===== src/rtl/router_pkg.sv =====
// rtl/router_pkg.sv - shared constants, FSM states and error bit indices for the packet register
package router_pkg;

  localparam int CHK_XOR = 0;
  localparam int CHK_CRC = 1;

  localparam int ERR_CHK = 0;
  localparam int ERR_LEN = 1;

  localparam logic [7:0] CRC_POLY_DEF = 8'h07;

  typedef enum logic [1:0] {
    IDLE    = 2'd0,
    ACCUM   = 2'd1,
    CHKWAIT = 2'd2,
    DONE    = 2'd3
  } pkt_state_e;

endpackage


===== src/rtl/router_chk_step.sv =====
// rtl/router_chk_step.sv - one-byte XOR parity or MSB-first CRC update, purely combinational
module router_chk_step
  import router_pkg::*;
#(
  parameter int                 DATA_W   = 8,
  parameter int                 CHK_MODE = CHK_XOR,
  parameter logic [DATA_W-1:0]  CRC_POLY = DATA_W'(CRC_POLY_DEF)
) (
  input  logic [DATA_W-1:0] calc,
  input  logic [DATA_W-1:0] din,
  output logic [DATA_W-1:0] nxt
);

  // CRC: the byte is xored into the register up front, then shifted out one bit at a time
  always_comb begin
    nxt = calc ^ din;
    if (CHK_MODE == CHK_CRC) begin
      for (int i = 0; i < DATA_W; i++) begin
        nxt = nxt[DATA_W-1] ? ((nxt << 1) ^ CRC_POLY) : (nxt << 1);
      end
    end
  end

endmodule


===== src/rtl/router_pkt_reg_p.sv =====
// rtl/router_pkt_reg_p.sv - router packet register: header latch, payload pass-through, full-FIFO replay, check and length error reporting
module router_pkt_reg_p
  import router_pkg::*;
#(
  parameter int                 DATA_W   = 8,
  parameter int                 ADDR_W   = 2,
  parameter int                 NPORTS   = 3,
  parameter int                 CHK_MODE = CHK_XOR,
  parameter logic [DATA_W-1:0]  CRC_POLY = DATA_W'(CRC_POLY_DEF)
) (
  input  logic              clk,
  input  logic              reset,
  input  logic              pkt_valid,
  input  logic              fifo_full,
  input  logic              rst_int_reg,
  input  logic              detect_add,
  input  logic              ld_state,
  input  logic              laf_state,
  input  logic              full_state,
  input  logic              lfd_state,
  input  logic [DATA_W-1:0] data_in,
  output logic [DATA_W-1:0] dout,
  output logic              parity_done,
  output logic              low_pkt_valid,
  output logic              err,
  output logic [1:0]        err_code,
  output logic              hdr_reject
);

  localparam int LEN_W = DATA_W - ADDR_W;
  localparam int CNT_W = LEN_W + 1;

  logic [DATA_W-1:0] header_q;
  logic [DATA_W-1:0] hold_q;
  logic [DATA_W-1:0] calc_q;
  logic [DATA_W-1:0] pkt_chk_q;
  logic [CNT_W-1:0]  count_q;
  pkt_state_e        state_q;
  pkt_state_e        state_d;
  logic              done_seen_q;

  logic [ADDR_W-1:0] hdr_addr;
  logic              hdr_ok;
  logic              hdr_latch;
  logic              hdr_bad;
  logic              fold_data;
  logic              chk_cap;
  logic              pd_set;
  logic              eval_now;
  logic [DATA_W-1:0] step_in;
  logic [DATA_W-1:0] calc_nxt;

  assign hdr_addr  = data_in[ADDR_W-1:0];
  assign hdr_ok    = int'(hdr_addr) < NPORTS;
  assign hdr_latch = detect_add & pkt_valid & hdr_ok;
  assign hdr_bad   = detect_add & pkt_valid & ~hdr_ok;
  assign fold_data = ld_state & pkt_valid & ~full_state;
  assign chk_cap   = ld_state & ~pkt_valid;
  assign pd_set    = (ld_state & ~fifo_full & ~pkt_valid) |
                     (laf_state & low_pkt_valid & ~parity_done);
  assign eval_now  = (state_q == DONE) & ~done_seen_q;
  assign step_in   = lfd_state ? header_q : data_in;
  assign err       = |err_code;

  router_chk_step #(
    .DATA_W   (DATA_W),
    .CHK_MODE (CHK_MODE),
    .CRC_POLY (CRC_POLY)
  ) u_chk_step (
    .calc (calc_q),
    .din  (step_in),
    .nxt  (calc_nxt)
  );

  always_ff @(posedge clk or posedge reset) begin
    if (reset) begin
      header_q   <= '0;
      hold_q     <= '0;
      dout       <= '0;
      hdr_reject <= 1'b0;
    end else begin
      hdr_reject <= hdr_bad;
      if (hdr_latch) header_q <= data_in;
      if (ld_state & fifo_full) hold_q <= data_in;
      if (lfd_state)                   dout <= header_q;
      else if (ld_state & ~fifo_full)  dout <= data_in;
      else if (laf_state)              dout <= hold_q;
    end
  end

  // The counter saturates so an over-long packet still reads as a length mismatch
  always_ff @(posedge clk or posedge reset) begin
    if (reset) begin
      calc_q    <= '0;
      count_q   <= '0;
      pkt_chk_q <= '0;
    end else begin
      if (hdr_latch) begin
        calc_q  <= '0;
        count_q <= '0;
      end else if (lfd_state) begin
        calc_q <= calc_nxt;
      end else if (fold_data) begin
        calc_q <= calc_nxt;
        if (count_q != '1) count_q <= count_q + CNT_W'(1);
      end
      if (chk_cap) pkt_chk_q <= data_in;
    end
  end

  always_ff @(posedge clk or posedge reset) begin
    if (reset) begin
      low_pkt_valid <= 1'b0;
      parity_done   <= 1'b0;
    end else begin
      if (rst_int_reg) low_pkt_valid <= 1'b0;
      if (chk_cap)     low_pkt_valid <= 1'b1;
      if (detect_add)  parity_done   <= 1'b0;
      if (pd_set)      parity_done   <= 1'b1;
    end
  end

  always_ff @(posedge clk or posedge reset) begin
    if (reset) begin
      state_q     <= IDLE;
      done_seen_q <= 1'b0;
    end else begin
      state_q     <= state_d;
      done_seen_q <= (state_q == DONE);
    end
  end

  always_comb begin
    state_d = state_q;
    case (state_q)
      IDLE:    if (hdr_latch)   state_d = ACCUM;
      ACCUM:   if (chk_cap)     state_d = CHKWAIT;
      CHKWAIT: if (parity_done) state_d = DONE;
      DONE:    if (detect_add)  state_d = IDLE;
      default:                  state_d = IDLE;
    endcase
    if (hdr_latch) state_d = ACCUM;
  end

  // Errors are sampled once, one cycle into DONE, and held until the next header
  always_ff @(posedge clk or posedge reset) begin
    if (reset) begin
      err_code <= 2'b00;
    end else begin
      if (eval_now) begin
        err_code[ERR_CHK] <= (calc_q != pkt_chk_q);
        err_code[ERR_LEN] <= (count_q != {1'b0, header_q[DATA_W-1:ADDR_W]});
      end
      if (detect_add) err_code <= 2'b00;
    end
  end

endmodule


===== config.mk =====
export PLATFORM = ihp-sg13g2
export DESIGN_NAME = router_pkt_reg_p
export DESIGN_NICKNAME = d
export VERILOG_FILES = /design/src/rtl/router_pkg.sv /design/src/rtl/router_chk_step.sv /design/src/rtl/router_pkt_reg_p.sv
export SDC_FILE = /design/constraint.sdc
export NUM_CORES = 1
export LEC_CHECK = 0
export CORE_UTILIZATION = 55
export DETAILED_ROUTE_END_ITERATION = 8
export DONT_BUFFER_PORTS = 1
export GPL_TIMING_DRIVEN = 0
export PLACE_DENSITY = 0.77
export SYNTH_ARGS = -nofsm -noshare
export SYNTH_HDL_FRONTEND = slang
export SYNTH_SLANG_ARGS = --single-unit

===== constraint.sdc =====
create_clock -name clk -period 1.67 [get_ports clk]
set_clock_uncertainty 0.2 [all_clocks]
set_input_delay 0.2505 -clock clk [delete_from_list [all_inputs] [get_ports clk]]
set_output_delay 0.2505 -clock clk [all_outputs]
set_load 0.01 [all_outputs]

==> results of run 1 <==
repair_timing:
action | CTS | global route
hold endpoints to repair | 29 | 0
setup buffers | 0 | 0
hold buffers | 12 | 0
registers in the layout (all words and copies together), names as in the netlist:
| signal | flops |
|---|---|
| calc_q | 8 |
| count_q | 7 |
| done_seen_q | 1 |
| dout | 8 |
| err_code | 2 |
| hdr_reject | 1 |
| header_q | 8 |
| hold_q | 8 |
| low_pkt_valid | 1 |
| parity_done | 1 |
| pkt_chk_q | 8 |
| state_q | 2 |
worst register-to-register path: cells and delay by family (launching register included):
family        cells  stage delay, ns
flops             1            0.26
mux               1            0.17
simple gates      3            0.47
routing by layer:
| metal | vias to the layer above | track usage |
|---|---|---|
| Metal5 | - | 0 |
| Metal4 | 0 | 0 |
| Metal3 | 32 | 0.127 |
| Metal2 | 963 | 0.194 |
| Metal1 | 1049 | - |
layout make-up:
type | instances | area, um2
clock buffers | 9 | 131
inverters | 15 | 81.6
multi-input cells | 182 | 2060
clock inverters | 1 | 5.44
flip-flops and latches | 55 | 2690
plain buffers | 10 | 122
fillers | 423 | 3150
repair buffers | 32 | 341
cells by family after synthesis:
family / after synthesis / share of synthesized area
xor gates and xnor gates: 14 / 0.0410
DFF: 55 / 0.544
AOI/OAI and AO/OA: 42 / 0.0875
buffers and inverters: 25 / 0.0410
and+or+nand+nor: 103 / 0.202
muxes: 23 / 0.0843
path summary, 6_finish.rpt:
path	from	endpoint	depth (start not counted)
worst min-delay path	full_state	count_q[3]	3
worst max-delay path	data_in[0]	calc_q[5]	7
min in group asynchronous	reset	pkt_chk_q[5]	3
worst min register to register	header_q[1]	header_q[1]	2
worst max register to register	count_q[0]	count_q[4]	4
max in group asynchronous	reset	err_code[0]	4
metrics by stage:
| step | area [um2] | hold WS, ns | setup TNS [ns] | utilization | setup slack (ns) |
|---|---|---|---|---|---|
| CTS | 5430 | 0.00658 | 0 | 0.633 | 0.115 |
| global route | 5430 | 0.00400 | 0 | 0.633 | 0.0289 |
| detailed placement | 5100 | 0.0959 | 0 | 0.594 | 0.0799 |
| floorplan | 4950 | 0.0819 | 0 | - | 0.0480 |
| finish | 5430 | 0.0204 | 0 | 0.633 | 0.0998 |
| global placement | 4950 | 0.0936 | -14.97 | 0.577 | -0.286 |
power breakdown:
part / internal, mW / total, mW / switching [mW]
combinational: 0.208 / 0.389 / 0.181
clock: 0.201 / 0.466 / 0.265
sequential: 2.05 / 2.18 / 0.132
total: 2.46 / 3.04 / 0.578
cell usage in the layout (no fill, tap or decap), types with 4 or more instances in the layout:
master         netlist  final
buf_1                2     22
inv_1               15     16
or2_1               10     10
and2_1               6      6
a22oi_1              8      8
nand3b_1            17     17
xnor2_1             11     11
nand2b_1             5      5
a21oi_1             16     16
nand2_1             16     16
mux2_1              23     23
buf_4                1     10
nand4_1              4      4
dfrbpq_1            55     55
nand3_1             19     19
dlygate4sd3_1        0     12
a21o_1               9      9
nor2_1              11     11
o21ai_1              8      8
and4_1               4      4
buf_2                5      5
cell usage after synthesis:
library cell   n  area share
dfrbpq_1      55        0.54
buf_2          5      0.0092
inv_1         15       0.016
a21oi_1       16       0.029
a221oi_1       1      0.0029
or2_1         10       0.018
buf_1          2      0.0029
nand2_1       16       0.023
nor2_2         1      0.0022
nand2b_1       5      0.0092
and3_1         1      0.0026
and2_1         6       0.011
nand3b_1      17       0.044
a22oi_1        8       0.018
xor2_1         3      0.0088
o21ai_1        8       0.015
nand3_1       19       0.035
nor3_2         1      0.0033
nor4_1         2      0.0044
buf_8          2      0.0095
buf_4          1      0.0029
nand4_1        4      0.0088
and4_1         4       0.012
nor3_1         3      0.0055
nor2_1        11       0.016
mux2_1        23       0.084
xnor2_1       11       0.032
a21o_1         9       0.023
nor2b_2        2      0.0051
nand2_2        1      0.0022
==> metrics, run 1 <==
Diodes inserted 0; Detail Route Antenna Nets 0; Worst-path clk slew roughly 0.050 ns; cells after synthesis 262; Area growth syn-to-layout 9.63%; post-CTS resize count 0; CTS tree built; Non-Filler Instances a little over 300; Metal4 WL 196 um; CP max stage cell dlygate4sd3_1; max-fanout violation count 0; sequential element share of the synthesized area 0.544; syn_area_per_cell approximately 19 um2; PwrDens about 560 nW/um2; antenna violations before repair 0; max-cap violation count 0; number of H-tree levels 3; arrival time worst endpoint 1.46 ns; later-pin clock latency in the skew report ~0.23 ns; Setup Viol. Count Final 0; DR iter-0 viols 103; Initial Util 0.577; clk root buf buf_4; num tapcells 0; Critical Path Max Stage Delay 0.41 ns; R2R Setup Slk 0.46 ns; total track usage 0.0782; share of cells above drive strength 1 0.0724; first-pass GRT wire length 14,800 um; status finished clean; width of the die about 130 um; number of global-route vias before repair about 2,100; critical path's most frequent cell buf_1; Max Used Layer Metal4; Design Power just over 3 mW; CTS Buffer Depth 2; die area around 17,000 um2; RSZ-0062 raised after global routing false; crit path launch type input pin; Final Cycle Share 0.940; critical path capture point type flip-flop; minimum clock period 1.57 ns; Max-slew headroom 0.872; global route overflow 0; Leakage about 230 nW; largest net degree at the start of global routing 9; Peak Freq about 0.64 GHz; crit path cell chain dlygate4sd3_1 -> nand2_1 -> and2_1 -> buf_1 -> buf_2 -> buf_1 -> a21oi_1; Routed WL 9310 um; vias 2,044; port bufs 0; Top delay family on crit path buffers and inverters; worst hold path class in -> reg; # DRC 0; CTS Buf Count 9; Crit Path Category in -> reg; drt via density 6.72; Worst EP required 1.56 ns; Ports 32; net count reported at finish roughly 320; dpl hpwl 6990 um; Worst-Margin Slew roughly 0.32 ns; Die Ht 130 um; # rows 24; Distinct cells, synth 30; Hold Fails Final Rpt 0; Slew Limit Fails 0; 1st-pass router iterations 4; RD Place Congestion 0.537; Metal3 wire length approximately 4400 um; wire length per cell 30.6 um; Core Area 8580 um2; Worst IR Drop VDD 5830 uV; Metal2 wire length 4690 um; yosys synthesis warning count 1; Sink Count 55; crit-path max FO 8; Placed Instances 282; FF+latch count, synth 55; synthesized area 4950 um2; CP bufs+invs 4; syn nets 280
Power figures use the tool's default switching activity.
==> run 2, diff against run 1 <==
CORE_MARGIN = 35   (was default)
GPL_ROUTABILITY_DRIVEN = 1   (was default)
==> run 2 against run 1 <==
Compared with the run above:
- register-to-register slack about the same
- non-clock buffer count decreased by 1
- first-iteration DRC count increased by 50%
- flip-flop and latch count stayed put
- global-route usage shrank 2.7 points
- clock-buffer cell count is the same
==> metrics, run 2 (synthesis results as in run 1) <==
status finished clean (unchanged); number of global-route vias before repair 2,150 (was 2,087); CTS tree built (unchanged); Peak Freq 0.656 GHz (was 0.637 GHz); port bufs 0 (unchanged); Final Cycle Share 0.913 (was 0.940); reg2reg end count_q[4] (unchanged); Initial Util 0.577 (unchanged); Hold Fails Final Rpt 0 (unchanged); commonest non-fill, non-tap cells in the layout dfrbpq_1, mux2_1, buf_1, nand3_1, nand3b_1 (unchanged); dpl hpwl 7430 um (was 6990 um); number of H-tree levels 3 (unchanged); final design utilization 0.632 (was 0.633); Detail Route Antenna Nets 0 (unchanged); critical path capture point type flip-flop (unchanged); Worst EP required 1.57 ns (was 1.56 ns); Worst IR Drop VDD 4730 uV (was 5830 uV); Ports 32 (unchanged); # DRC 0 (unchanged); Crit Path Category in -> reg (unchanged); RSZ-0062 raised after global routing false (unchanged); CP endpoint calc_q[5] (unchanged); max-cap violation count 0 (unchanged); Worst-Margin Slew 0.328 ns (was 0.321 ns); max-fanout violation count 0 (unchanged); P_int 2.46 mW (about the same); CTS Buf Count 9 (unchanged); Slew Limit Fails 0 (unchanged); crit path launch type input pin (unchanged); global route overflow 0 (unchanged); antenna violations before repair 0 (unchanged); vias 2,087 (was 2,044); R2R Setup Slk 0.47 ns (was 0.46 ns); clk root buf buf_4 (unchanged); Clk network pwr share 0.156 (was 0.154); PwrDens 561 nW/um2 (was 559 nW/um2); Post-CTS Setup Repair Bufs 0 (unchanged); num tapcells 0 (unchanged); arrival time worst endpoint 1.43 ns (was 1.46 ns); Hold Path Stages 3 (unchanged); net count reported at finish 322 (was 323); total track usage 0.0508 (was 0.0782); Design Power 3.04 mW (about the same); combinational share of power 0.127 (was 0.128); switching share of power 0.192 (was 0.190); Filler cells 420 (was 423); R2R Path Start count_q[0] (unchanged); Fin Hold WS 0.0175 ns (was 0.0204 ns); crit-path max FO 8 (unchanged); Sw Pwr 0.582 mW (was 0.578 mW); wire length per cell 32.8 um (was 30.6 um); RD Place Congestion 0.513 (was 0.537); Core Area 8580 um2 (unchanged); width of the die 165 um (was 130 um); Seq pwr share 0.717 (was 0.718); # rows 24 (unchanged); leading cell type in the layout, fill and taps excluded dfrbpq_1 (unchanged); Area growth syn-to-layout 9.49% (was 9.63%); die area 27,200 um2 (was 16,900 um2); first-pass GRT wire length 15,200 um (was 14,800 um); Worst Slack Setup Final 0.145 ns (was 0.0998 ns); r2r worst-path depth 4 (unchanged); Non-Filler Instances 303 (was 304); minimum clock period 1.53 ns (was 1.57 ns); Setup Viol. Count Final 0 (unchanged); Sink Count 55 (unchanged); Placed Instances 281 (was 282); Diodes inserted 0 (unchanged); CTS Buffer Depth 2 (unchanged); Max-slew headroom 0.869 (was 0.872); largest net degree at the start of global routing 9 (unchanged); 1st-pass router iterations 4 (unchanged); Routed WL 9930 um (was 9310 um); Leakage 230 nW (was 226 nW); Crit. Startpoint data_in[0] (unchanged); DR iter-0 viols 155 (was 103); worst hold path class in -> reg (unchanged); Worst-path clk slew 0.05 ns (about the same); Die Ht 165 um (was 130 um); later-pin clock latency in the skew report 0.24 ns (was 0.23 ns); share of cells above drive strength 1 0.0726 (was 0.0724); DP Worst Slack 0.0886 ns (was 0.0799 ns); drt via density 6.89 (was 6.72)
==> run 2: worst min-delay path by stage <==
stage,start,endpoint,slack (ns)
6_report,full_state,count_q[3],0.02
5_1_grt,detect_add,count_q[3],0.006
4_1_cts,full_state,count_q[3],0.007
3_5_place_dp,header_q[1],header_q[1],0.1
3_3_place_gp,header_q[0],header_q[0],0.1
2_1_floorplan,header_q[0],header_q[0],0.08
==> run 2: worst max-delay path, stage by stage <==
cell	delay [ns]
dlygate4sd3_1	0.41
nand2_1	0.14
and2_1	0.11
buf_1	0.12
buf_2	0.11
buf_1	0.18
a21oi_1	0.11
==> run 2: power groups by stage <==
stage               sequential (mW)  combinational, mW  clock [mW]
floorplan                      2.16              0.290           0
global placement               2.21              0.338           0
detailed placement             2.21              0.362           0
CTS                            2.19              0.389       0.486
global route                   2.20              0.428       0.522
finish                         2.18              0.387       0.473
==> run 2: timing repair <==
item                      CTS  global route
hold buffers               12             0
hold endpoints to repair   29             0
gates resized for setup     0             0
==> run 2: area by class of cell <==
type / count / area [um2] / share of cell area
flip-flops and latches: 55 / 2690 / 0.497
multi-input cells: 182 / 2060 / 0.379
inverters: 15 / 81.6 / 0.0151
plain buffers: 10 / 122 / 0.0224
clock buffers: 9 / 131 / 0.0241
clock inverters: 1 / 5.44 / 0.00100
repair buffers: 31 / 334 / 0.0616
==> run 2: per-stage QoR <==
stage	TNS [ns]	instance area [um2]
global route	0	5420
global placement	-15.92	4950
finish	0	5420
floorplan	0	4950
CTS	0	5420
detailed placement	0	5090
==> run 2: routing by layer <==
layer   up-vias  GRT usage  wire length [um]
Metal5        -          0                 0
Metal4        0          0               318
Metal3       52     0.0865              4730
Metal2      989      0.120              4880
Metal1     1046          -                 -
